**src/rtl/cu_mc_pkg.sv**
```systemverilog
// cu_mc_pkg: shared types and constants for the multi-cycle control unit.
//   state_t     - control FSM states
//   op_class_t  - instruction classes reported by the decoder
//   mem_size_t  - RAM access size codes (fetch always uses SZ_LONG)
//   cu_timeout_w() - width of the memory wait counter for a given timeout
package cu_mc_pkg;

    typedef enum logic [2:0] {
        ST_FETCH     = 3'd0,
        ST_DECODE    = 3'd1,
        ST_EXECUTE   = 3'd2,
        ST_MEM_WAIT  = 3'd3,
        ST_IO_WAIT   = 3'd4,
        ST_INCREMENT = 3'd5,
        ST_HALTED    = 3'd6,
        ST_FAULT     = 3'd7
    } state_t;

    typedef enum logic [2:0] {
        OP_NOP  = 3'd0,
        OP_ALU  = 3'd1,
        OP_LOAD = 3'd2,
        OP_JMP  = 3'd3,
        OP_HALT = 3'd4,
        OP_PUTC = 3'd5
    } op_class_t;

    typedef enum logic [1:0] {
        SZ_BYTE = 2'd0,
        SZ_WORD = 2'd1,
        SZ_LONG = 2'd2,
        SZ_QUAD = 2'd3
    } mem_size_t;

    localparam int CU_MEM_TIMEOUT_DEF = 255;
    localparam int CU_TIMEOUT_W       = $clog2(CU_MEM_TIMEOUT_DEF + 1);

    // Counter width able to hold values 0..timeout.
    function automatic int cu_timeout_w(input int timeout);
        return (timeout < 1) ? 1 : $clog2(timeout + 1);
    endfunction

endpackage

```
**src/rtl/cu_mc_if.sv**
```systemverilog
// cu_mc_if: memory read port and UART putc handshake of the control unit.
//   mem_req/mem_addr/mem_size  - read request, held until mem_ready
//   mem_ready/mem_rdata        - read completion from the RAM arbiter
//   putc/putc_ready            - character strobe to the UART and its accept
// Modports: master = control unit, slave = RAM arbiter / UART side.
interface cu_mc_if #(
    parameter int ADDR_W = 16,
    parameter int DATA_W = 64
);
    logic              mem_req;
    logic [ADDR_W-1:0] mem_addr;
    logic [1:0]        mem_size;
    logic              mem_ready;
    logic [DATA_W-1:0] mem_rdata;
    logic              putc;
    logic              putc_ready;

    modport master (
        output mem_req, mem_addr, mem_size, putc,
        input  mem_ready, mem_rdata, putc_ready
    );

    modport slave (
        input  mem_req, mem_addr, mem_size, putc,
        output mem_ready, mem_rdata, putc_ready
    );
endinterface

```
**src/rtl/cu_mc_wait_timer.sv**
```systemverilog
// cu_wait_timer: counts memory request cycles that ended without ready.
//   clk, rst    - clock, synchronous active-high reset
//   clr_i       - clear counter (state entry); wins over cnt_en_i
//   cnt_en_i    - a request cycle passed without ready
//   expired_o   - the current request cycle is the LIMIT-th one; if ready
//                 does not arrive in it, the wait has timed out
module cu_wait_timer #(
    parameter int LIMIT = 255,
    parameter int CNT_W = 8
) (
    input  logic clk,
    input  logic rst,
    input  logic clr_i,
    input  logic cnt_en_i,
    output logic expired_o
);

    logic [CNT_W-1:0] cnt_q;
    logic [CNT_W-1:0] cnt_d;

    assign expired_o = (cnt_q == CNT_W'(LIMIT - 1));

    // Saturate at the expiry value so a stalled owner can never wrap it.
    always_comb begin
        cnt_d = cnt_q;
        if (clr_i) begin
            cnt_d = '0;
        end else if (cnt_en_i && !expired_o) begin
            cnt_d = cnt_q + 1'b1;
        end
    end

    always_ff @(posedge clk) begin
        if (rst) begin
            cnt_q <= '0;
        end else begin
            cnt_q <= cnt_d;
        end
    end

endmodule

```
**src/rtl/cu_mc.sv**
```systemverilog
// cu_mc: multi-cycle control unit with handshaked memory and UART access.
// Sequence per instruction: FETCH -> DECODE -> EXECUTE -> [MEM_WAIT|IO_WAIT]
// -> INCREMENT -> FETCH, with HALTED (resume continues) and FAULT (memory
// timeout, resume retries the fetch at the same ip).
// Ports:
//   clk, rst         - clock, synchronous active-high reset
//   en_i             - global enable, 0 freezes the unit and drops strobes
//   resume_i         - leave HALTED / FAULT
//   bus              - memory read port + putc handshake (master side)
//   ir_o             - instruction register to the decoder
//   dec_*_i          - decoded op class, jump offset, load address/size
//   alu_en_o         - ALU operates this cycle
//   rf_we_o/rf_wsel_o- reg file write strobe / source (0 ALU, 1 load data)
//   ld_data_o        - captured load data
//   halted_o/fault_o - state flags
//   fault_addr_o     - address of the request that timed out
module cu_mc
    import cu_mc_pkg::*;
#(
    parameter int ADDR_W      = 16,
    parameter int INSTR_W     = 32,
    parameter int DATA_W      = 64,
    parameter int INSTR_BYTES = 4,
    parameter int RESET_IP    = 0,
    parameter int MEM_TIMEOUT = 255
) (
    input  logic               clk,
    input  logic               rst,
    input  logic               en_i,
    input  logic               resume_i,
    cu_mc_if.master            bus,
    output logic [INSTR_W-1:0] ir_o,
    input  op_class_t          dec_op_i,
    input  logic [ADDR_W-1:0]  dec_jmp_off_i,
    input  logic [ADDR_W-1:0]  dec_ld_addr_i,
    input  logic [1:0]         dec_ld_size_i,
    output logic               alu_en_o,
    output logic               rf_we_o,
    output logic               rf_wsel_o,
    output logic [DATA_W-1:0]  ld_data_o,
    output logic               halted_o,
    output logic               fault_o,
    output logic [ADDR_W-1:0]  fault_addr_o
);

    localparam int TMR_W = cu_timeout_w(MEM_TIMEOUT);

    state_t             state_q, state_d;
    logic [ADDR_W-1:0]  ip_q, ip_d;
    logic [INSTR_W-1:0] ir_q, ir_d;
    logic [DATA_W-1:0]  ld_data_q, ld_data_d;
    logic [ADDR_W-1:0]  fault_addr_q, fault_addr_d;

    logic               mem_req;
    logic [ADDR_W-1:0]  mem_addr;
    logic [1:0]         mem_size;
    logic               putc;
    logic               alu_en;
    logic               rf_we;
    logic               rf_wsel;

    logic               tmr_clr;
    logic               tmr_cnt;
    logic               tmr_expired;

    // Offset is in instructions; the modular product gives the byte delta
    // for negative offsets as well.
    logic [ADDR_W-1:0]  jmp_delta;
    assign jmp_delta = dec_jmp_off_i * ADDR_W'(INSTR_BYTES);

    always_comb begin
        state_d      = state_q;
        ip_d         = ip_q;
        ir_d         = ir_q;
        ld_data_d    = ld_data_q;
        fault_addr_d = fault_addr_q;
        mem_req      = 1'b0;
        mem_addr     = ip_q;
        mem_size     = SZ_LONG;
        putc         = 1'b0;
        alu_en       = 1'b0;
        rf_we        = 1'b0;
        rf_wsel      = 1'b0;

        case (state_q)
            ST_FETCH: begin
                mem_req = 1'b1;
                // Ready in the expiry cycle still completes the fetch.
                if (bus.mem_ready) begin
                    ir_d    = bus.mem_rdata[INSTR_W-1:0];
                    state_d = ST_DECODE;
                end else if (tmr_expired) begin
                    fault_addr_d = mem_addr;
                    state_d      = ST_FAULT;
                end
            end
            ST_DECODE: begin
                state_d = ST_EXECUTE;
            end
            ST_EXECUTE: begin
                case (dec_op_i)
                    OP_ALU: begin
                        alu_en  = 1'b1;
                        state_d = ST_INCREMENT;
                    end
                    OP_LOAD: state_d = ST_MEM_WAIT;
                    OP_PUTC: state_d = ST_IO_WAIT;
                    OP_HALT: state_d = ST_HALTED;
                    default: state_d = ST_INCREMENT;
                endcase
            end
            ST_MEM_WAIT: begin
                mem_req  = 1'b1;
                mem_addr = dec_ld_addr_i;
                mem_size = dec_ld_size_i;
                if (bus.mem_ready) begin
                    ld_data_d = bus.mem_rdata;
                    state_d   = ST_INCREMENT;
                end else if (tmr_expired) begin
                    fault_addr_d = mem_addr;
                    state_d      = ST_FAULT;
                end
            end
            ST_IO_WAIT: begin
                putc = 1'b1;
                if (bus.putc_ready) begin
                    state_d = ST_INCREMENT;
                end
            end
            ST_INCREMENT: begin
                rf_we   = (dec_op_i == OP_ALU) || (dec_op_i == OP_LOAD);
                rf_wsel = (dec_op_i == OP_LOAD);
                if (dec_op_i == OP_JMP) begin
                    ip_d = ip_q + jmp_delta;
                end else begin
                    ip_d = ip_q + ADDR_W'(INSTR_BYTES);
                end
                state_d = ST_FETCH;
            end
            ST_HALTED: begin
                if (resume_i) begin
                    state_d = ST_INCREMENT;
                end
            end
            ST_FAULT: begin
                if (resume_i) begin
                    state_d = ST_FETCH;
                end
            end
            default: state_d = ST_FETCH;
        endcase

        // Disabled (or in reset): hold every register and drop all strobes,
        // which also makes the unit deaf to ready/putc_ready.
        if (!en_i || rst) begin
            state_d      = state_q;
            ip_d         = ip_q;
            ir_d         = ir_q;
            ld_data_d    = ld_data_q;
            fault_addr_d = fault_addr_q;
            mem_req      = 1'b0;
            putc         = 1'b0;
            alu_en       = 1'b0;
            rf_we        = 1'b0;
            rf_wsel      = 1'b0;
        end
    end

    // Counter restarts whenever a new state is entered; it only advances on
    // live request cycles that saw no ready.
    assign tmr_clr = en_i && (state_d != state_q);
    assign tmr_cnt = mem_req && !bus.mem_ready;

    cu_wait_timer #(
        .LIMIT (MEM_TIMEOUT),
        .CNT_W (TMR_W)
    ) u_wait_timer (
        .clk       (clk),
        .rst       (rst),
        .clr_i     (tmr_clr),
        .cnt_en_i  (tmr_cnt),
        .expired_o (tmr_expired)
    );

    always_ff @(posedge clk) begin
        if (rst) begin
            state_q      <= ST_FETCH;
            ip_q         <= ADDR_W'(RESET_IP);
            ir_q         <= '0;
            ld_data_q    <= '0;
            fault_addr_q <= '0;
        end else begin
            state_q      <= state_d;
            ip_q         <= ip_d;
            ir_q         <= ir_d;
            ld_data_q    <= ld_data_d;
            fault_addr_q <= fault_addr_d;
        end
    end

    assign bus.mem_req   = mem_req;
    assign bus.mem_addr  = mem_addr;
    assign bus.mem_size  = mem_size;
    assign bus.putc      = putc;

    assign ir_o         = ir_q;
    assign alu_en_o     = alu_en;
    assign rf_we_o      = rf_we;
    assign rf_wsel_o    = rf_wsel;
    assign ld_data_o    = ld_data_q;
    assign halted_o     = (state_q == ST_HALTED);
    assign fault_o      = (state_q == ST_FAULT);
    assign fault_addr_o = fault_addr_q;

endmodule
```
**src/flat_wrapper.sv**
```systemverilog
// flat-port wrapper written by rule: the top's interface ports become plain ports
module cu_mc_flat import cu_mc_pkg::*;
#(
    parameter int ADDR_W      = 16,
    parameter int INSTR_W     = 32,
    parameter int DATA_W      = 64,
    parameter int INSTR_BYTES = 4,
    parameter int RESET_IP    = 0,
    parameter int MEM_TIMEOUT = 255
)
  (clk, rst, en_i, resume_i, ir_o, dec_op_i, dec_jmp_off_i, dec_ld_addr_i, dec_ld_size_i, alu_en_o, rf_we_o, rf_wsel_o, ld_data_o, halted_o, fault_o, fault_addr_o, bus_mem_req, bus_mem_addr, bus_mem_size, bus_putc, bus_mem_ready, bus_mem_rdata, bus_putc_ready);
  cu_mc_if #(.ADDR_W(ADDR_W), .DATA_W(DATA_W)) bus_i ();
  input  logic clk;
  input  logic rst;
  input  logic en_i;
  input  logic resume_i;
  output logic [INSTR_W-1:0] ir_o;
  input  op_class_t dec_op_i;
  input  logic [ADDR_W-1:0] dec_jmp_off_i;
  input  logic [ADDR_W-1:0] dec_ld_addr_i;
  input  logic [1:0] dec_ld_size_i;
  output logic alu_en_o;
  output logic rf_we_o;
  output logic rf_wsel_o;
  output logic [DATA_W-1:0] ld_data_o;
  output logic halted_o;
  output logic fault_o;
  output logic [ADDR_W-1:0] fault_addr_o;
  output wire logic [$bits(bus_i.mem_req)-1:0] bus_mem_req;
  output wire logic [$bits(bus_i.mem_addr)-1:0] bus_mem_addr;
  output wire logic [$bits(bus_i.mem_size)-1:0] bus_mem_size;
  output wire logic [$bits(bus_i.putc)-1:0] bus_putc;
  input wire logic [$bits(bus_i.mem_ready)-1:0] bus_mem_ready;
  input wire logic [$bits(bus_i.mem_rdata)-1:0] bus_mem_rdata;
  input wire logic [$bits(bus_i.putc_ready)-1:0] bus_putc_ready;
  assign bus_mem_req = bus_i.mem_req;
  assign bus_mem_addr = bus_i.mem_addr;
  assign bus_mem_size = bus_i.mem_size;
  assign bus_putc = bus_i.putc;
  assign bus_i.mem_ready = bus_mem_ready;
  assign bus_i.mem_rdata = bus_mem_rdata;
  assign bus_i.putc_ready = bus_putc_ready;
  cu_mc #(.ADDR_W(ADDR_W), .INSTR_W(INSTR_W), .DATA_W(DATA_W), .INSTR_BYTES(INSTR_BYTES), .RESET_IP(RESET_IP), .MEM_TIMEOUT(MEM_TIMEOUT)) u_core (.clk(clk), .rst(rst), .en_i(en_i), .resume_i(resume_i), .bus(bus_i), .ir_o(ir_o), .dec_op_i(dec_op_i), .dec_jmp_off_i(dec_jmp_off_i), .dec_ld_addr_i(dec_ld_addr_i), .dec_ld_size_i(dec_ld_size_i), .alu_en_o(alu_en_o), .rf_we_o(rf_we_o), .rf_wsel_o(rf_wsel_o), .ld_data_o(ld_data_o), .halted_o(halted_o), .fault_o(fault_o), .fault_addr_o(fault_addr_o));
endmodule
```
**config.mk**
```make
export PLATFORM = asap7
export DESIGN_NAME = cu_mc_flat
export DESIGN_NICKNAME = d
export VERILOG_FILES = /design/src/rtl/cu_mc_pkg.sv /design/src/rtl/cu_mc_if.sv /design/src/rtl/cu_mc_wait_timer.sv /design/src/rtl/cu_mc.sv /design/src/flat_wrapper.sv
export SDC_FILE = /design/constraint.sdc
export NUM_CORES = 1
export LEC_CHECK = 0
export BUFFER_PORTS_ARGS = -buffer_cell BUFx2_ASAP7_75t_R
export CORE_AREA = 1.2 1.2 17.4 17.6
export CORNER = BC
export CTS_CLUSTER_DIAMETER = 10
export DETAILED_ROUTE_END_ITERATION = 10
export DIE_AREA = 0 0 18.6 18.8
export GPL_TIMING_DRIVEN = 1
export PLACE_DENSITY_LB_ADDON = 0.08
export SLEW_MARGIN = 20
export SYNTH_ARGS = -nofsm -noshare
export SYNTH_HDL_FRONTEND = slang
export SYNTH_HIERARCHICAL = 1
export SYNTH_MINIMUM_KEEP_SIZE = 0
export SYNTH_SLANG_ARGS = --single-unit
```
**constraint.sdc**
```tcl
# times in ps, capacitances in fF
create_clock -name clk -period 640 [get_ports clk]
set_input_delay 128 -clock clk [delete_from_list [all_inputs] [get_ports clk]]
set_output_delay 128 -clock clk [all_outputs]
set_load 0.5 [all_outputs]
```
**asap7_excerpts/config.mk**
```make
# Some lines of asap7/config.mk
# A value set with ?= is a default, which the design's own settings replace.
export DONT_USE_CELLS          = *x1p*_ASAP7* *xp*_ASAP7*
export DONT_USE_CELLS          += SDF* ICG*
export IO_PLACER_H             ?= M4
export IO_PLACER_V             ?= M5
export MIN_ROUTING_LAYER       ?= M2
export MIN_CLK_ROUTING_LAYER   ?= M4
export MAX_ROUTING_LAYER       ?= M7
```
**asap7_excerpts/tech.lef**
```lef
# Some lines of asap7/lef/asap7_tech_1x_201209.lef
LAYER M1
  TYPE ROUTING ;
  DIRECTION VERTICAL ;
  PITCH 0.036 ;
  WIDTH 0.018 ;
END M1
LAYER M2
  TYPE ROUTING ;
  DIRECTION HORIZONTAL ;
  WIDTH 0.018 ;
  PITCH 0.045 0.036 ;
END M2
LAYER M3
  TYPE ROUTING ;
  DIRECTION VERTICAL ;
  PITCH 0.036 ;
  WIDTH 0.018 ;
END M3
LAYER M4
  TYPE ROUTING ;
  DIRECTION HORIZONTAL ;
  PITCH 0.048 ;
  WIDTH 0.024 ;
END M4
LAYER M5
  TYPE ROUTING ;
  DIRECTION VERTICAL ;
  PITCH 0.048 ;
  WIDTH 0.024 ;
END M5
LAYER M6
  TYPE ROUTING ;
  DIRECTION HORIZONTAL ;
  PITCH 0.064 ;
  WIDTH 0.032 ;
END M6
LAYER M7
  TYPE ROUTING ;
  DIRECTION VERTICAL ;
  PITCH 0.064 ;
  WIDTH 0.032 ;
  TYPE ROUTING ;
  DIRECTION VERTICAL ;
END M7
# Some lines of asap7/lef/asap7sc7p5t_28_R_1x_220121a.lef
SITE asap7sc7p5t
  CLASS CORE ;
  SIZE 0.054 BY 0.270 ;
END asap7sc7p5t
```
**asap7_excerpts/setRC.tcl**
```tcl
# Some lines of asap7/setRC.tcl
# Resistance in kohm and capacitance in fF, per um of wire. Final timing uses extracted values instead.
set_layer_rc -layer M2 -resistance 4.62311E-02 -capacitance 1.84542E-01
set_layer_rc -layer M3 -resistance 3.63251E-02 -capacitance 1.53955E-01
set_layer_rc -layer M4 -resistance 2.03083E-02 -capacitance 1.89434E-01
set_layer_rc -layer M5 -resistance 1.93005E-02 -capacitance 1.71593E-01
set_layer_rc -layer M6 -resistance 1.18619E-02 -capacitance 1.76146E-01
set_layer_rc -layer M7 -resistance 1.25311E-02 -capacitance 1.47030E-01
set_wire_rc -signal -resistance 3.23151E-02 -capacitance 1.73323E-01
set_wire_rc -clock -resistance 5.13971E-02 -capacitance 1.44549E-01
```
**asap7_excerpts/cells.lib**
```liberty
/* Parts of the Liberty data used for synthesis and timing (excerpt, values as in the source). It
   holds, for a selection of cell families, the type with the most instances after synthesis of the
   first run. Some cells of the worst setup path after layout of the first run are included. Delay
   tables are given for some arcs of that path. Further tables are examples, with their first few
   index points only. All files have the units and conditions of the first. Everything else is left
   out. */
/* asap7/lib/NLDM/asap7sc7p5t_INVBUF_RVT_FF_nldm_220122.lib.gz */
library (asap7sc7p5t_INVBUF_RVT_FF_nldm_211120) {
  delay_model : table_lookup;
  capacitive_load_unit (1,ff);
  leakage_power_unit : "1pW";
  time_unit : "1ps";
  voltage_unit : "1V";
  nom_temperature : 0;
  nom_voltage : 0.77;
  operating_conditions (PVT_0P77V_0C) {
    process : 1;
    temperature : 0;
    voltage : 0.77;
  }
  lu_table_template (delay_template_7x7_x1) {
    variable_1 : input_net_transition;
    variable_2 : total_output_net_capacitance;
  }
  cell (BUFx2_ASAP7_75t_R) {
    area : 0.0729;
    leakage_power () {
      value : 86.9786;
    }
    pin (Y) {
      direction : output;
      function : "A";
    }
    pin (A) {
      direction : input;
      capacitance : 0.577042;
    }
  }
  cell (INVx1_ASAP7_75t_R) {
    area : 0.04374;
    leakage_power () {
      value : 32.6162;
    }
    pin (Y) {
      direction : output;
      function : "!A";
      timing () {
        related_pin : "A";
        timing_sense : negative_unate;
        timing_type : combinational;
        cell_rise (delay_template_7x7_x1) {
          index_1 ("5, 10, 20, 40, 80, 160, 320");
          index_2 ("0.72, 1.44, 2.88, 5.76, 11.52, 23.04, 46.08");
          values ( \
            "5.14806, 7.10554, 10.9386, 18.4988, 33.611, 63.8098, 124.057", \
            "6.61307, 8.77241, 12.5882, 20.1878, 35.2695, 65.3812, 125.717", \
            "8.68634, 11.5546, 16.0743, 23.6779, 38.7117, 68.7532, 129.057", \
            "11.5826, 15.3862, 21.4407, 30.6086, 45.8807, 76.0423, 136.01", \
            "15.5679, 20.7902, 28.861, 41.2033, 59.6935, 89.9615, 149.886", \
            "21.3729, 28.3053, 39.0587, 55.8996, 80.5968, 117.616, 178.899", \
            "30.1036, 39.2435, 53.6985, 75.924, 109.691, 159.007, 233.942" \
          );
        }
      }
    }
    pin (A) {
      direction : input;
      capacitance : 0.683716;
    }
  }
}
/* asap7/lib/NLDM/asap7sc7p5t_OA_RVT_FF_nldm_211120.lib.gz */
library (asap7sc7p5t_OA_RVT_FF_nldm_211120) {
  power_lut_template (power_template_7x7_x1) {
    variable_1 : input_transition_time;
    variable_2 : total_output_net_capacitance;
  }
  cell (OA211x2_ASAP7_75t_R) {
    area : 0.11664;
    leakage_power () {
      value : 109.87;
    }
    pin (Y) {
      direction : output;
      function : "(A1 * B * C) + (A2 * B * C)";
      internal_power () {
        related_pin : "C";
        when : "(!A1 * A2 * B)";
        rise_power (power_template_7x7_x1) {
          index_1 ("5, 10");
          index_2 ("1.44, 2.88");
          values ( \
            "0.241871, 0.248194", \
            "0.239628, 0.245737" \
          );
        }
      }
    }
    pin (A1) {
      direction : input;
      capacitance : 0.541166;
    }
    pin (A2) {
      direction : input;
      capacitance : 0.570419;
    }
    pin (B) {
      direction : input;
      capacitance : 0.437017;
    }
    pin (C) {
      direction : input;
      capacitance : 0.447261;
    }
  }
}
/* asap7/lib/NLDM/asap7sc7p5t_SIMPLE_RVT_FF_nldm_211120.lib.gz */
library (asap7sc7p5t_SIMPLE_RVT_FF_nldm_250407) {
  lu_table_template (delay_template_7x7) {
    variable_1 : input_net_transition;
    variable_2 : total_output_net_capacitance;
  }
  cell (NAND2x1_ASAP7_75t_R) {
    area : 0.08748;
    cell_leakage_power : 73.0228;
    leakage_power () {
      value : 73.0228;
    }
    pin (Y) {
      direction : output;
      function : "(!A) + (!B)";
    }
    pin (A) {
      direction : input;
      capacitance : 1.07898;
    }
    pin (B) {
      direction : input;
      capacitance : 1.08055;
    }
  }
  cell (OR3x1_ASAP7_75t_R) {
    area : 0.08748;
    pin (Y) {
      direction : output;
      function : "(A) + (B) + (C)";
      timing () {
        related_pin : "B";
        timing_sense : positive_unate;
        timing_type : combinational;
        cell_fall (delay_template_7x7) {
          index_1 ("5, 10, 20, 40, 80, 160, 320");
          index_2 ("0.72, 1.44, 2.88, 5.76, 11.52, 23.04, 46.08");
          values ( \
            "19.2169, 21.7814, 26.0397, 33.4254, 47.1044, 73.8192, 127.044", \
            "20.2748, 22.8326, 27.0857, 34.4821, 48.1633, 74.8882, 128.115", \
            "22.4748, 25.0305, 29.2927, 36.6892, 50.3726, 77.0935, 130.352", \
            "25.9875, 28.6273, 33.0291, 40.5594, 54.3197, 81.0686, 134.302", \
            "31.447, 34.216, 38.7115, 46.3394, 60.2711, 87.1582, 140.417", \
            "40.3625, 43.3191, 47.9924, 55.8124, 69.782, 96.7108, 150.181", \
            "54.7927, 58.0733, 63.2417, 71.4313, 85.6963, 112.686, 165.906" \
          );
        }
      }
    }
    pin (A) {
      direction : input;
      capacitance : 0.653695;
    }
    pin (B) {
      direction : input;
      capacitance : 0.613187;
    }
    pin (C) {
      direction : input;
      capacitance : 0.646268;
    }
  }
}
/* asap7/lib/NLDM/asap7sc7p5t_SEQ_RVT_FF_nldm_220123.lib */
library (asap7sc7p5t_SEQ_RVT_FF_nldm_220123) {
  power_lut_template (passive_power_template_7x1) {
    variable_1 : input_transition_time;
  }
  cell (DFFHQNx1_ASAP7_75t_R) {
    area : 0.2916;
    leakage_power () {
      value : 150.698;
    }
    pin (QN) {
      direction : output;
      function : "IQN";
    }
    pin (CLK) {
      direction : input;
      capacitance : 0.52201;
      internal_power () {
        when : "(!D * !QN)";
        fall_power (passive_power_template_7x1) {
          index_1 ("5, 10");
          values ( \
            "0.729938, 0.724046" \
          );
        }
      }
    }
    pin (D) {
      direction : input;
      capacitance : 0.62135;
    }
    ff (IQN,IQNN) {
      clocked_on : "CLK";
      next_state : "!D";
    }
  }
}
```
The excerpt's cells in the synthesized netlist of the first run
- cells by type (cell type ; number ; area of all instances (sq um)):
    INVx1 ; 142 ; 6.211
    DFFHQNx1 ; 137 ; 39.949
    OA211x2 ; 128 ; 14.930
    NAND2x1 ; 120 ; 10.498
    BUFx2 ; 51 ; 3.718
    OR3x1 ; 20 ; 1.750
    types not in the excerpt (35) ; 235 ; 26.171
    total ; 833 ; 103.226

Cell delays on the worst setup path of the routed design of the first run
With extracted wires. A load is pins plus wire; the timer also models wire resistance, so a delay can differ from the table's value at that load.
- kind: input -> output
- arrival at the input port: 128.0 ps
- arcs (cell type ; pins ; edge in and out ; wire delay to the input (ps) ; slew at the input (ps) ; output load (fF) ; cell delay (ps)):
    BUFx2 ; A->Y ; fall->fall ; 0.1 ; 0.2 ; 7.21 ; 18.8
    INVx2 ; A->Y ; fall->rise ; 1.6 ; 23.0 ; 31.20 ; 45.9
    NAND2x1 ; B->Y ; rise->fall ; 6.3 ; 104.8 ; 4.46 ; 29.3
    OR4x1 ; D->Y ; fall->fall ; 0.3 ; 43.7 ; 6.90 ; 48.6
    BUFx3 ; A->Y ; fall->fall ; 0.2 ; 42.7 ; 15.95 ; 31.6
    OR3x1 ; B->Y ; fall->fall ; 5.7 ; 37.8 ; 0.74 ; 25.7
    INVx1 ; A->Y ; fall->rise ; 0.1 ; 9.4 ; 0.59 ; 6.0
    BUFx2 ; A->Y ; rise->rise ; 0.0 ; 6.6 ; 0.74 ; 12.2
- data arrival time: 360.3 ps
- data required time: 512.0 ps
- slack: 151.7 ps

==> results of run 1 <==
==> worst max path at each step <==
stage,depth (start not counted),startpoint,to,slack (ps)
after floorplan,15,dec_op_i[1],u_core/ip_q[14]$_SDFFE_PP0P_,236
after global placement,8,rst,rf_we_o,152
after detailed placement,8,rst,rf_we_o,153
after CTS,8,rst,rf_we_o,153
after global routing,8,rst,rf_we_o,142
final,8,rst,rf_we_o,152
==> synthesized netlist by cell type, drive strengths merged <==
cell,instances
AND2,39
XOR2,6
AO222,1
AOI211,1
OR3,21
BUF,57
AO221,2
NAND2,120
INV,144
OA22,3
DFFHQN,137
OR4,12
OR5,1
AOI22,2
NOR2,15
XNOR2,15
OAI22,4
OA31,6
OA21,9
OA211,128
AO211,1
AO21,40
AOI21,6
MAJ,8
AND3,16
AND4,8
OAI21,11
AND5,7
AO32,3
OR2,6
AOI221,2
FA,2
==> cells by family (layout without fill, tap and decap cells) <==
kind of cell	count (synthesis)	in the layout
AOI/OAI and AO/OA	219	219
xor gates and xnor gates	21	21
adders and majority gates	10	10
buffers and inverters	201	421
DFF	137	137
and+or+nand+nor	245	245
==> layer usage <==
metal	vias up	share of wire (%)	GRT usage [%]	wire, µm
M5	2	5.6	2.936	144
M3	461	44	15.86	1119
M4	136	9.6	3.308	247
M1	3207	-	-	-
M2	4131	41	20.30	1058
M6	0	0	0	0
M7	-	0	0	0
==> worst register-to-register path, stage delays in order (launching register included) <==
cell and delay, ps:
DFFHQNx1 72, INVx1 22, OR3x1 52, OR3x4 63, BUFx3 64, NAND2x1 53
OA211x2 22
==> flip-flops by register name, summed over array words and instances, names as in the netlist <==
signal and count:
u_core/ir_o 32, u_core/ip_q 14, u_core/fault_addr_o 16, u_core/u_wait_timer/cnt_q 8, u_core/ld_data_o 64, u_core/state_q 3
==> where the power goes <==
| part | internal, W | switching (W) | leakage [nW] |
|---|---|---|---|
| Sequential | 0.000332 | 0.00000640 | 22.6 |
| Combinational | 0.0000368 | 0.0000355 | 57.4 |
| Clock | 0.000236 | 0.000162 | 5.89 |
| Total | 0.000605 | 0.000204 | 85.8 |
==> through the flow <==
| step | std cells | power, W | utilization [%] | area [µm²] | setup slack [ps] |
|---|---|---|---|---|---|
| floorplan | 833 | 0.0003946 | - | 103.2 | 236.5 |
| global placement | 1141 | 0.0004216 | 45.96 | 120.2 | 152.4 |
| detailed placement | 1141 | 0.0004214 | 45.96 | 120.2 | 153.0 |
| CTS | 1173 | 0.0008147 | 48.73 | 127.5 | 153.5 |
| global route | 1173 | 0.0008280 | 48.73 | 127.5 | 141.8 |
| finish | 1173 | 0.0008091 | 48.73 | 127.5 | 151.7 |
==> final cells by class <==
type                       instances  area, µm²
tap                              120      3.499
sequential                       137      39.95
clock inverter                    11      2.347
clock buffer                      21      4.913
timing repair buffer             245      17.92
inverter                         144      6.371
fill                            1516      134.1
multi-input combinational        495      52.47
==> impl_metrics.py, run 1 <==
metrics = {
    "outcome": {
        "outcome": "finished, final reports clean",
    },
    "route": {
        "postRouteAntennaNets": 0,
        "drc": 0,
        "first_pass_iters": 4,
        "via_per_inst": 6.766,
        "wl_per_cell_um": 2.191,
        "vias": 7937,
        "drt_iter0_drc": 202,
        "wirelength_um": 2570,
    },
    "worst_setup_path": {
        "r2r_start": "u_core/state_q[2]$_SDFF_PP0_",
        "start_kind": "input port",
        "cp.required_ps": 512,
        "r2r_end": "u_core/ld_data_o[58]$_SDFFE_PP0P_",
        "r2r_cells": 6,
        "path_cells": "BUFx2, INVx2, NAND2x1, OR4x1, BUFx3, OR3x1, INVx1, BUFx2",
        "cp_data_arrival_time_ps": 360,
        "cp_num_buf_inv": 5,
        "crit_family": "buffers and inverters",
        "cpMaxStageDelayCell": "OR4x1",
        "critical_path.max_fanout": 43,
        "critPathKind": "in -> out",
        "crit_path_max_incr_delay_ps": 49,
        "crit_top_cell": "BUFx2",
        "rrSetupSlack_ps": 284,
        "end_kind": "output port",
    },
    "global_route": {
        "grt_max_degree": 87,
        "first_global_vias": 7289,
        "grt_overflow": 0,
        "grtUsageTotal_pct": 8.608,
        "grt_first_pass_wirelength_um": 3853,
    },
    "timing": {
        "finalSetupTns_ps": 0,
        "rsz0062_at_grt": "no",
        "finalSetupViolations": 0,
        "period_share_pct": 76.30,
        "final_max_slew_viol_count": 0,
        "maxClockFrequency_mhz": 2048,
        "min_period_ps": 488.3,
        "tightest_slew_ps": 215.3,
        "finalClockSkew_ps": 4.520,
        "hold_viol": 0,
        "slew_headroom_pct": 32.73,
        "hold_ws_ps": 43.07,
    },
    "placement": {
        "io_buffers": 241,
        "place_congestion": 0.5559,
        "dp_hpwl_um": 1909,
    },
    "synthesis": {
        "synth_comb_area_leader": "compound AO/OA/AOI/OAI gates",
        "synthTopCellsByArea": "DFFHQNx1 39%, OA211x2 14%, NAND2x1 10%, INVx1 6.0%, BUFx2 3.6%",
        "yosys_warnings": 34,
        "synth_area_um2": 103.2,
        "syn_avg_cell_area_um2": 0.1239,
        "ys_seq_elements": 137,
        "synth.distinct_cells": 41,
        "synth-simple-area-share_pct": 21.30,
        "postSynthCellCount": 833,
        "synthAdderAreaFrac_pct": 1.412,
        "syn_nets": 942,
        "synth-xor-area-share_pct": 3.277,
        "yosysSeqAreaShare_pct": 38.70,
        "synth_top_area_share_pct": 38.70,
        "synth_largest_area_cell": "DFFHQNx1",
        "synth-compound-area-share_pct": 24.79,
    },
    "hold_path": {
        "holdCritStartpoint": "u_core/ip_q[15]$_SDFFE_PP0P_",
        "holdCritPathClass": "reg -> reg",
        "holdPathEnd": "u_core/ip_q[15]$_SDFFE_PP0P_",
        "worstHoldPathCells": 1,
    },
    "clocking": {
        "cts-root-buf": "BUFx4",
        "path_clk_slew_ps": 12,
        "post_cts_resized": 0,
        "cts_sinks": 137,
        "clockBufferDepth": 2,
        "cts_made_buffers": 17,
        "h-tree-depth": 4,
        "hold_buffers": 0,
        "cts_setup_buffers": 0,
        "cts_tree": "done",
        "clock_latency_ps": 62,
    },
    "cells_and_area": {
        "drive_gt1_share_pct": 47.96,
        "syn2layout_area_growth_pct": 23.49,
        "final_nets": 1149,
        "diodes": 0,
        "final_common_cell": "BUFx2",
        "final_cell_mix": "241 x BUFx2, 141 x INVx1, 137 x DFFHQNx1, 128 x OA211x2, 120 x NAND2x1",
    },
    "floorplan": {
        "die_h_um": 18.80,
        "rows": 60,
        "core_um2": 261.6,
        "die_area_um2": 349.7,
        "start_util_pct": 39.46,
        "pin_count": 244,
        "dieWidth_um": 18.60,
    },
    "pwr": {
        "ir_worst_vdd_mv": 3.503,
        "p_leak_nw": 85.83,
        "power_density_mw_per_mm2": 6347,
    },
    "job": {
        "cap_violations": 0,
    },
}
Note: power is estimated with default switching activity, not from simulation.
==> run 2: changes to the inputs <==
==> constraint.sdc (replaced) <==
# times in ps, capacitances in fF
create_clock -name clk -period 470 [get_ports clk]
set_input_delay 94 -clock clk [delete_from_list [all_inputs] [get_ports clk]]
set_output_delay 94 -clock clk [all_outputs]
set_load 0.5 [all_outputs]
==> run 2 against run 1 <==
  * Clock power grew 24%
  * Worst setup slack lost 60 ps
  * Flip-flop and latch count is the same
  * Total power grew 30%
  * First-iteration DRC count grew 44%
  * Routed wire length grew 2.3%
  * Sequential share of layout area shrank 0.15 points
==> impl_metrics.py, run 2 (synthesis gave the netlist of run 1 again) <==
metrics = {
    "timing": {
        "maxClockFrequency_mhz": 2645,
        "tightest_slew_ps": 153.7,
        "rsz0062_at_grt": "no",
        "final_max_slew_viol_count": 0,
        "min_period_ps": 378.0,
        "slew_headroom_pct": 51.96,
        "finalSetupViolations": 0,
        "hold_ws_ps": 42.50,
        "finalClockSkew_ps": 4.137,
        "finalSetupTns_ps": 0,
        "period_share_pct": 80.43,
        "hold_viol": 0,
    },
    "pwr": {
        "netSwitchingPower_w": 0.0002795,
        "seqPwrFrac_pct": 43.7,
        "internal-power_w": 0.0007750,
        "switching_share_pct": 26.50,
        "pwr-share-comb_pct": 9.4,
        "power_density_mw_per_mm2": 8233,
        "fin_total_pwr_w": 0.001055,
        "clock_power_share_pct": 46.9,
        "ir_worst_vdd_mv": 3.638,
        "p_leak_nw": 86.56,
    },
    "clocking": {
        "clockBufferDepth": 2,
        "clock_latency_ps": 62,
        "path_clk_slew_ps": 14,
        "cts_sinks": 137,
        "cts_made_buffers": 17,
        "hold_buffers": 0,
        "h-tree-depth": 4,
        "cts-root-buf": "BUFx4",
        "post_cts_resized": 0,
        "cts_setup_buffers": 0,
        "cts_tree": "done",
    },
    "cells_and_area": {
        "drive_gt1_share_pct": 48.45,
        "final_cell_mix": "241 x BUFx2, 141 x INVx1, 137 x DFFHQNx1, 128 x OA211x2, 120 x NAND2x1",
        "final_area_um2": 128.1,
        "largest_register_ff_count": 64,
        "final_common_cell": "BUFx2",
        "fillCellCount": 1444,
        "multiInputGateArea_um2": 52.47,
        "fin_cells": 1183,
        "syn2layout_area_growth_pct": 24.08,
        "register_area_um2": 39.95,
        "diodes": 0,
        "final_nets": 1159,
    },
    "global_route": {
        "grt_first_pass_wirelength_um": 3978,
        "grt_max_degree": 91,
        "first_global_vias": 7435,
        "grtUsageTotal_pct": 8.907,
        "grt_overflow": 0,
    },
    "worst_setup_path": {
        "critPathKind": "reg -> out",
        "cp_data_arrival_time_ps": 284,
        "start_kind": "register",
        "cp.required_ps": 376,
        "critical_path.max_fanout": 18,
        "end_kind": "output port",
    },
    "placement": {
        "dp_hpwl_um": 1960,
        "dp.cells": 1151,
        "place_congestion": 0.5484,
        "dpl_cell_area_um2": 121.3,
        "io_buffers": 241,
    },
    "hold_path": {
        "holdCritPathClass": "reg -> reg",
    },
    "route": {
        "first_pass_iters": 7,
        "vias": 8153,
        "postRouteAntennaNets": 0,
        "wirelength_um": 2628,
        "drt_iter0_drc": 291,
        "wl_per_cell_um": 2.221,
        "drc": 0,
        "via_per_inst": 6.892,
    },
    "floorplan": {
        "dieWidth_um": 18.60,
        "die_area_um2": 349.7,
        "core_um2": 261.6,
        "die_h_um": 18.80,
        "pin_count": 244,
        "rows": 60,
        "start_util_pct": 39.46,
    },
    "outcome": {
        "outcome": "finished, final reports clean",
    },
    "job": {
        "cap_violations": 0,
    },
}
-- run 2: cell types whose count changed in the layout (fill, tap and decap cells not counted), sizes merged --
| cell | change |
|---|---|
| BUF | +9 |
| CKINVDC | +1 |
-- run 2: area by class of cell --
cell class / count / area share, %
Clock buffer: 20 / 3.244
Clock inverter: 12 / 2.083
Inverter: 144 / 4.974
Multi-Input combinational cell: 495 / 40.97
Sequential cell: 137 / 31.19
Tap cell: 120 / 2.732
Timing Repair Buffer: 255 / 14.81
-- run 2: worst max-delay path: stages (launching register included) --
cell and delay [ps]:
DFFHQNx1 67, INVx1 35, AND3x1 52, AND2x2 29, AO21x1 19, BUFx2 15
-- run 2: per-layer routing --
layer | global-route usage [%] | routed length [µm] | vias up
M1 | - | - | 3227
M3 | 16.47 | 1155 | 484
M6 | 0 | 0 | 0
M4 | 3.386 | 245 | 143
M7 | 0 | 0 | -
M2 | 20.93 | 1079 | 4299
M5 | 3.075 | 147 | 0
-- run 2: worst paths after layout --
check                                            to                          from  slack, ps  cells after the start
hold reg to reg        u_core/ip_q[15]$_SDFFE_PP0P_  u_core/ip_q[15]$_SDFFE_PP0P_         43                      1
setup reg to reg  u_core/ld_data_o[62]$_SDFFE_PP0P_  u_core/state_q[2]$_SDFF_PP0_        153                      6
hold / removal         u_core/ip_q[15]$_SDFFE_PP0P_  u_core/ip_q[15]$_SDFFE_PP0P_         43                      1
setup / recovery                   bus_mem_addr[12]  u_core/state_q[0]$_SDFF_PP0_         92                      5
-- run 2: power by group through the flow --
stage | combinational [W] | clock [W] | sequential (W)
floorplan | 0.0000652 | 0 | 0.000472
global placement | 0.0000989 | 0 | 0.000475
detailed placement | 0.0000989 | 0 | 0.000475
CTS | 0.0000993 | 0.000501 | 0.000461
global route | 0.000104 | 0.000515 | 0.000461
finish | 0.0000990 | 0.000495 | 0.000461
-- run 2: per-stage QoR --
stage	util, %	setup WS (ps)
6_report	48.97	91.99
3_3_place_gp	46.36	76.22
3_5_place_dp	46.36	74.90
4_1_cts	48.97	91.44
2_1_floorplan	-	100.5
5_1_grt	48.97	79.11
==> run 3: changes to the inputs <==
==> constraint.sdc (replaced) <==
# times in ps, capacitances in fF
create_clock -name clk -period 375 [get_ports clk]
set_input_delay 75 -clock clk [delete_from_list [all_inputs] [get_ports clk]]
set_output_delay 75 -clock clk [all_outputs]
set_load 0.5 [all_outputs]
==> run 3 against run 2 <==
  * Total power is 27% higher
  * Combinational power is 28% higher
  * Clock power grew 27%
  * Sequential power increased by 25%
  * Critical path type unchanged
  * Critical path depth is the same
  * Critical endpoint is now bus_mem_addr[9]
  * Hold slack got worse by 14 ps
  * Design area up 0.54%
  * Clock skew is 0.12 ps higher
  * Flip-flop and latch count unchanged
  * Non-clock buffer count increased by 5
  * Core utilization increased by 0.26 points
==> impl_metrics.py, run 3 (synthesis gave the netlist of run 1 again) <==
metrics = {
    "outcome": {
        "outcome": "finished, final reports clean",
    },
    "clocking": {
        "hold_buffers": 0,
        "cts_sinks": 137,
        "h-tree-depth": 4,
        "post_cts_resized": 0,
        "cts_tree": "done",
        "clockBufferDepth": 2,
        "cts_made_buffers": 17,
        "cts_setup_buffers": 0,
        "path_clk_slew_ps": 13,
        "cts-root-buf": "BUFx4",
        "clock_latency_ps": 62,
    },
    "floorplan": {
        "core_um2": 261.6,
        "pin_count": 244,
        "die_area_um2": 349.7,
        "die_h_um": 18.80,
        "rows": 60,
        "dieWidth_um": 18.60,
        "start_util_pct": 39.46,
    },
    "global_route": {
        "grtUsageTotal_pct": 8.846,
        "first_global_vias": 7361,
        "grt_max_degree": 75,
        "grt_overflow": 0,
        "grt_first_pass_wirelength_um": 3936,
    },
    "placement": {
        "dp.cells": 1156,
        "dp_hpwl_um": 1982,
        "place_congestion": 0.5437,
        "io_buffers": 241,
    },
    "worst_setup_path": {
        "r2r_end": "u_core/ip_q[14]$_SDFFE_PP0P_",
        "path_cells": "INVx1, AND3x1, AND2x2, AO21x1, BUFx2",
        "r2r_cells": 13,
        "crit_family": "simple AND/OR/NAND/NOR gates",
        "critical_path.max_fanout": 18,
        "cp_num_buf_inv": 2,
        "critPathKind": "reg -> out",
        "r2r_start": "u_core/ip_q[4]$_SDFFE_PP0P_",
        "cp.required_ps": 300,
        "cp_data_arrival_time_ps": 285,
        "start_kind": "register",
        "crit_path_max_incr_delay_ps": 68,
        "rrSetupSlack_ps": 65,
        "cpMaxStageDelayCell": "DFFHQNx1",
        "end_kind": "output port",
    },
    "timing": {
        "period_share_pct": 96.02,
        "finalSetupTns_ps": 0,
        "maxClockFrequency_mhz": 2777,
        "finalClockSkew_ps": 4.257,
        "final_max_slew_viol_count": 0,
        "rsz0062_at_grt": "no",
        "slew_headroom_pct": 50.32,
        "hold_viol": 0,
        "min_period_ps": 360.1,
        "tightest_slew_ps": 159.0,
        "finalSetupViolations": 0,
    },
    "cells_and_area": {
        "syn2layout_area_growth_pct": 24.75,
        "final_common_cell": "BUFx2",
        "largest_register_ff_count": 64,
        "final_cell_mix": "241 x BUFx2, 141 x INVx1, 137 x DFFHQNx1, 128 x OA211x2, 120 x NAND2x1",
        "diodes": 0,
        "final_core_util_pct": 49.23,
        "final_nets": 1164,
        "fin_cells": 1188,
        "drive_gt1_share_pct": 48.69,
    },
    "hold_path": {
        "holdPathEnd": "u_core/state_q[2]$_SDFF_PP0_",
        "holdCritPathClass": "in -> reg",
        "holdCritStartpoint": "rst",
        "worstHoldPathCells": 2,
    },
    "pwr": {
        "ir_worst_vdd_mv": 3.722,
        "p_leak_nw": 87.01,
        "power_density_mw_per_mm2": 10360,
    },
    "route": {
        "drt_iter0_drc": 225,
        "wl_per_cell_um": 2.210,
        "first_pass_iters": 4,
        "postRouteAntennaNets": 0,
        "via_per_inst": 6.837,
        "wirelength_um": 2626,
        "vias": 8122,
        "drc": 0,
    },
    "job": {
        "cap_violations": 0,
    },
}
-- run 3: cell count changes in the layout (fill, tap and decap cells not counted), sizes merged --
cell     change
INV          -1
BUF          +5
CKINVDC      +1
-- run 3: final cells by class --
class	instances	area, µm²
fill	1418	132.8
multi-input combinational	495	52.47
sequential	137	39.95
timing repair buffer	260	19.35
inverter	144	6.371
clock buffer	20	4.272
tap	120	3.499
clock inverter	12	2.858
-- run 3: worst max-delay path by stage --
stage                                       startpoint                           end  slack [ps]  cells past startpoint
final                     u_core/state_q[0]$_SDFF_PP0_               bus_mem_addr[9]          15                      5
after global routing      u_core/state_q[0]$_SDFF_PP0_               bus_mem_addr[9]           3                      5
after CTS                 u_core/state_q[0]$_SDFF_PP0_               bus_mem_addr[9]          15                      5
after detailed placement                   dec_op_i[0]  u_core/ip_q[14]$_SDFFE_PP0P_          12                     14
after global placement                     dec_op_i[0]  u_core/ip_q[14]$_SDFFE_PP0P_          12                     14
after floorplan                            dec_op_i[1]  u_core/ip_q[14]$_SDFFE_PP0P_          24                     15
-- run 3: routing by layer --
layer	up-vias	share of wire, %	GRT usage [%]	wire length [µm]
M3	483	43	15.85	1121
M2	4261	41	20.96	1087
M4	140	10	3.720	266
M1	3238	-	-	-
M7	-	0	0	0
M6	0	0	0	0
M5	0	5.8	3.134	151
-- run 3: stage by stage --
stage               setup WS (ps)  hold WS, ps  total power (W)  cell area, µm²
finish                      14.92        28.44         0.001334           128.8
global route                2.926        25.31         0.001368           128.8
CTS                         14.62        25.95         0.001343           128.8
detailed placement          11.92        43.92        0.0007209           121.6
global placement            12.34        44.10        0.0007212           121.6
floorplan                   24.49        39.76        0.0006734           103.2
-- run 3: where the power goes --
| part | switching [W] | internal (W) |
|---|---|---|
| logic | 0.0000627 | 0.0000639 |
| clock network | 0.000278 | 0.000353 |
| registers | 0.00000983 | 0.000567 |
| total | 0.000351 | 0.000984 |
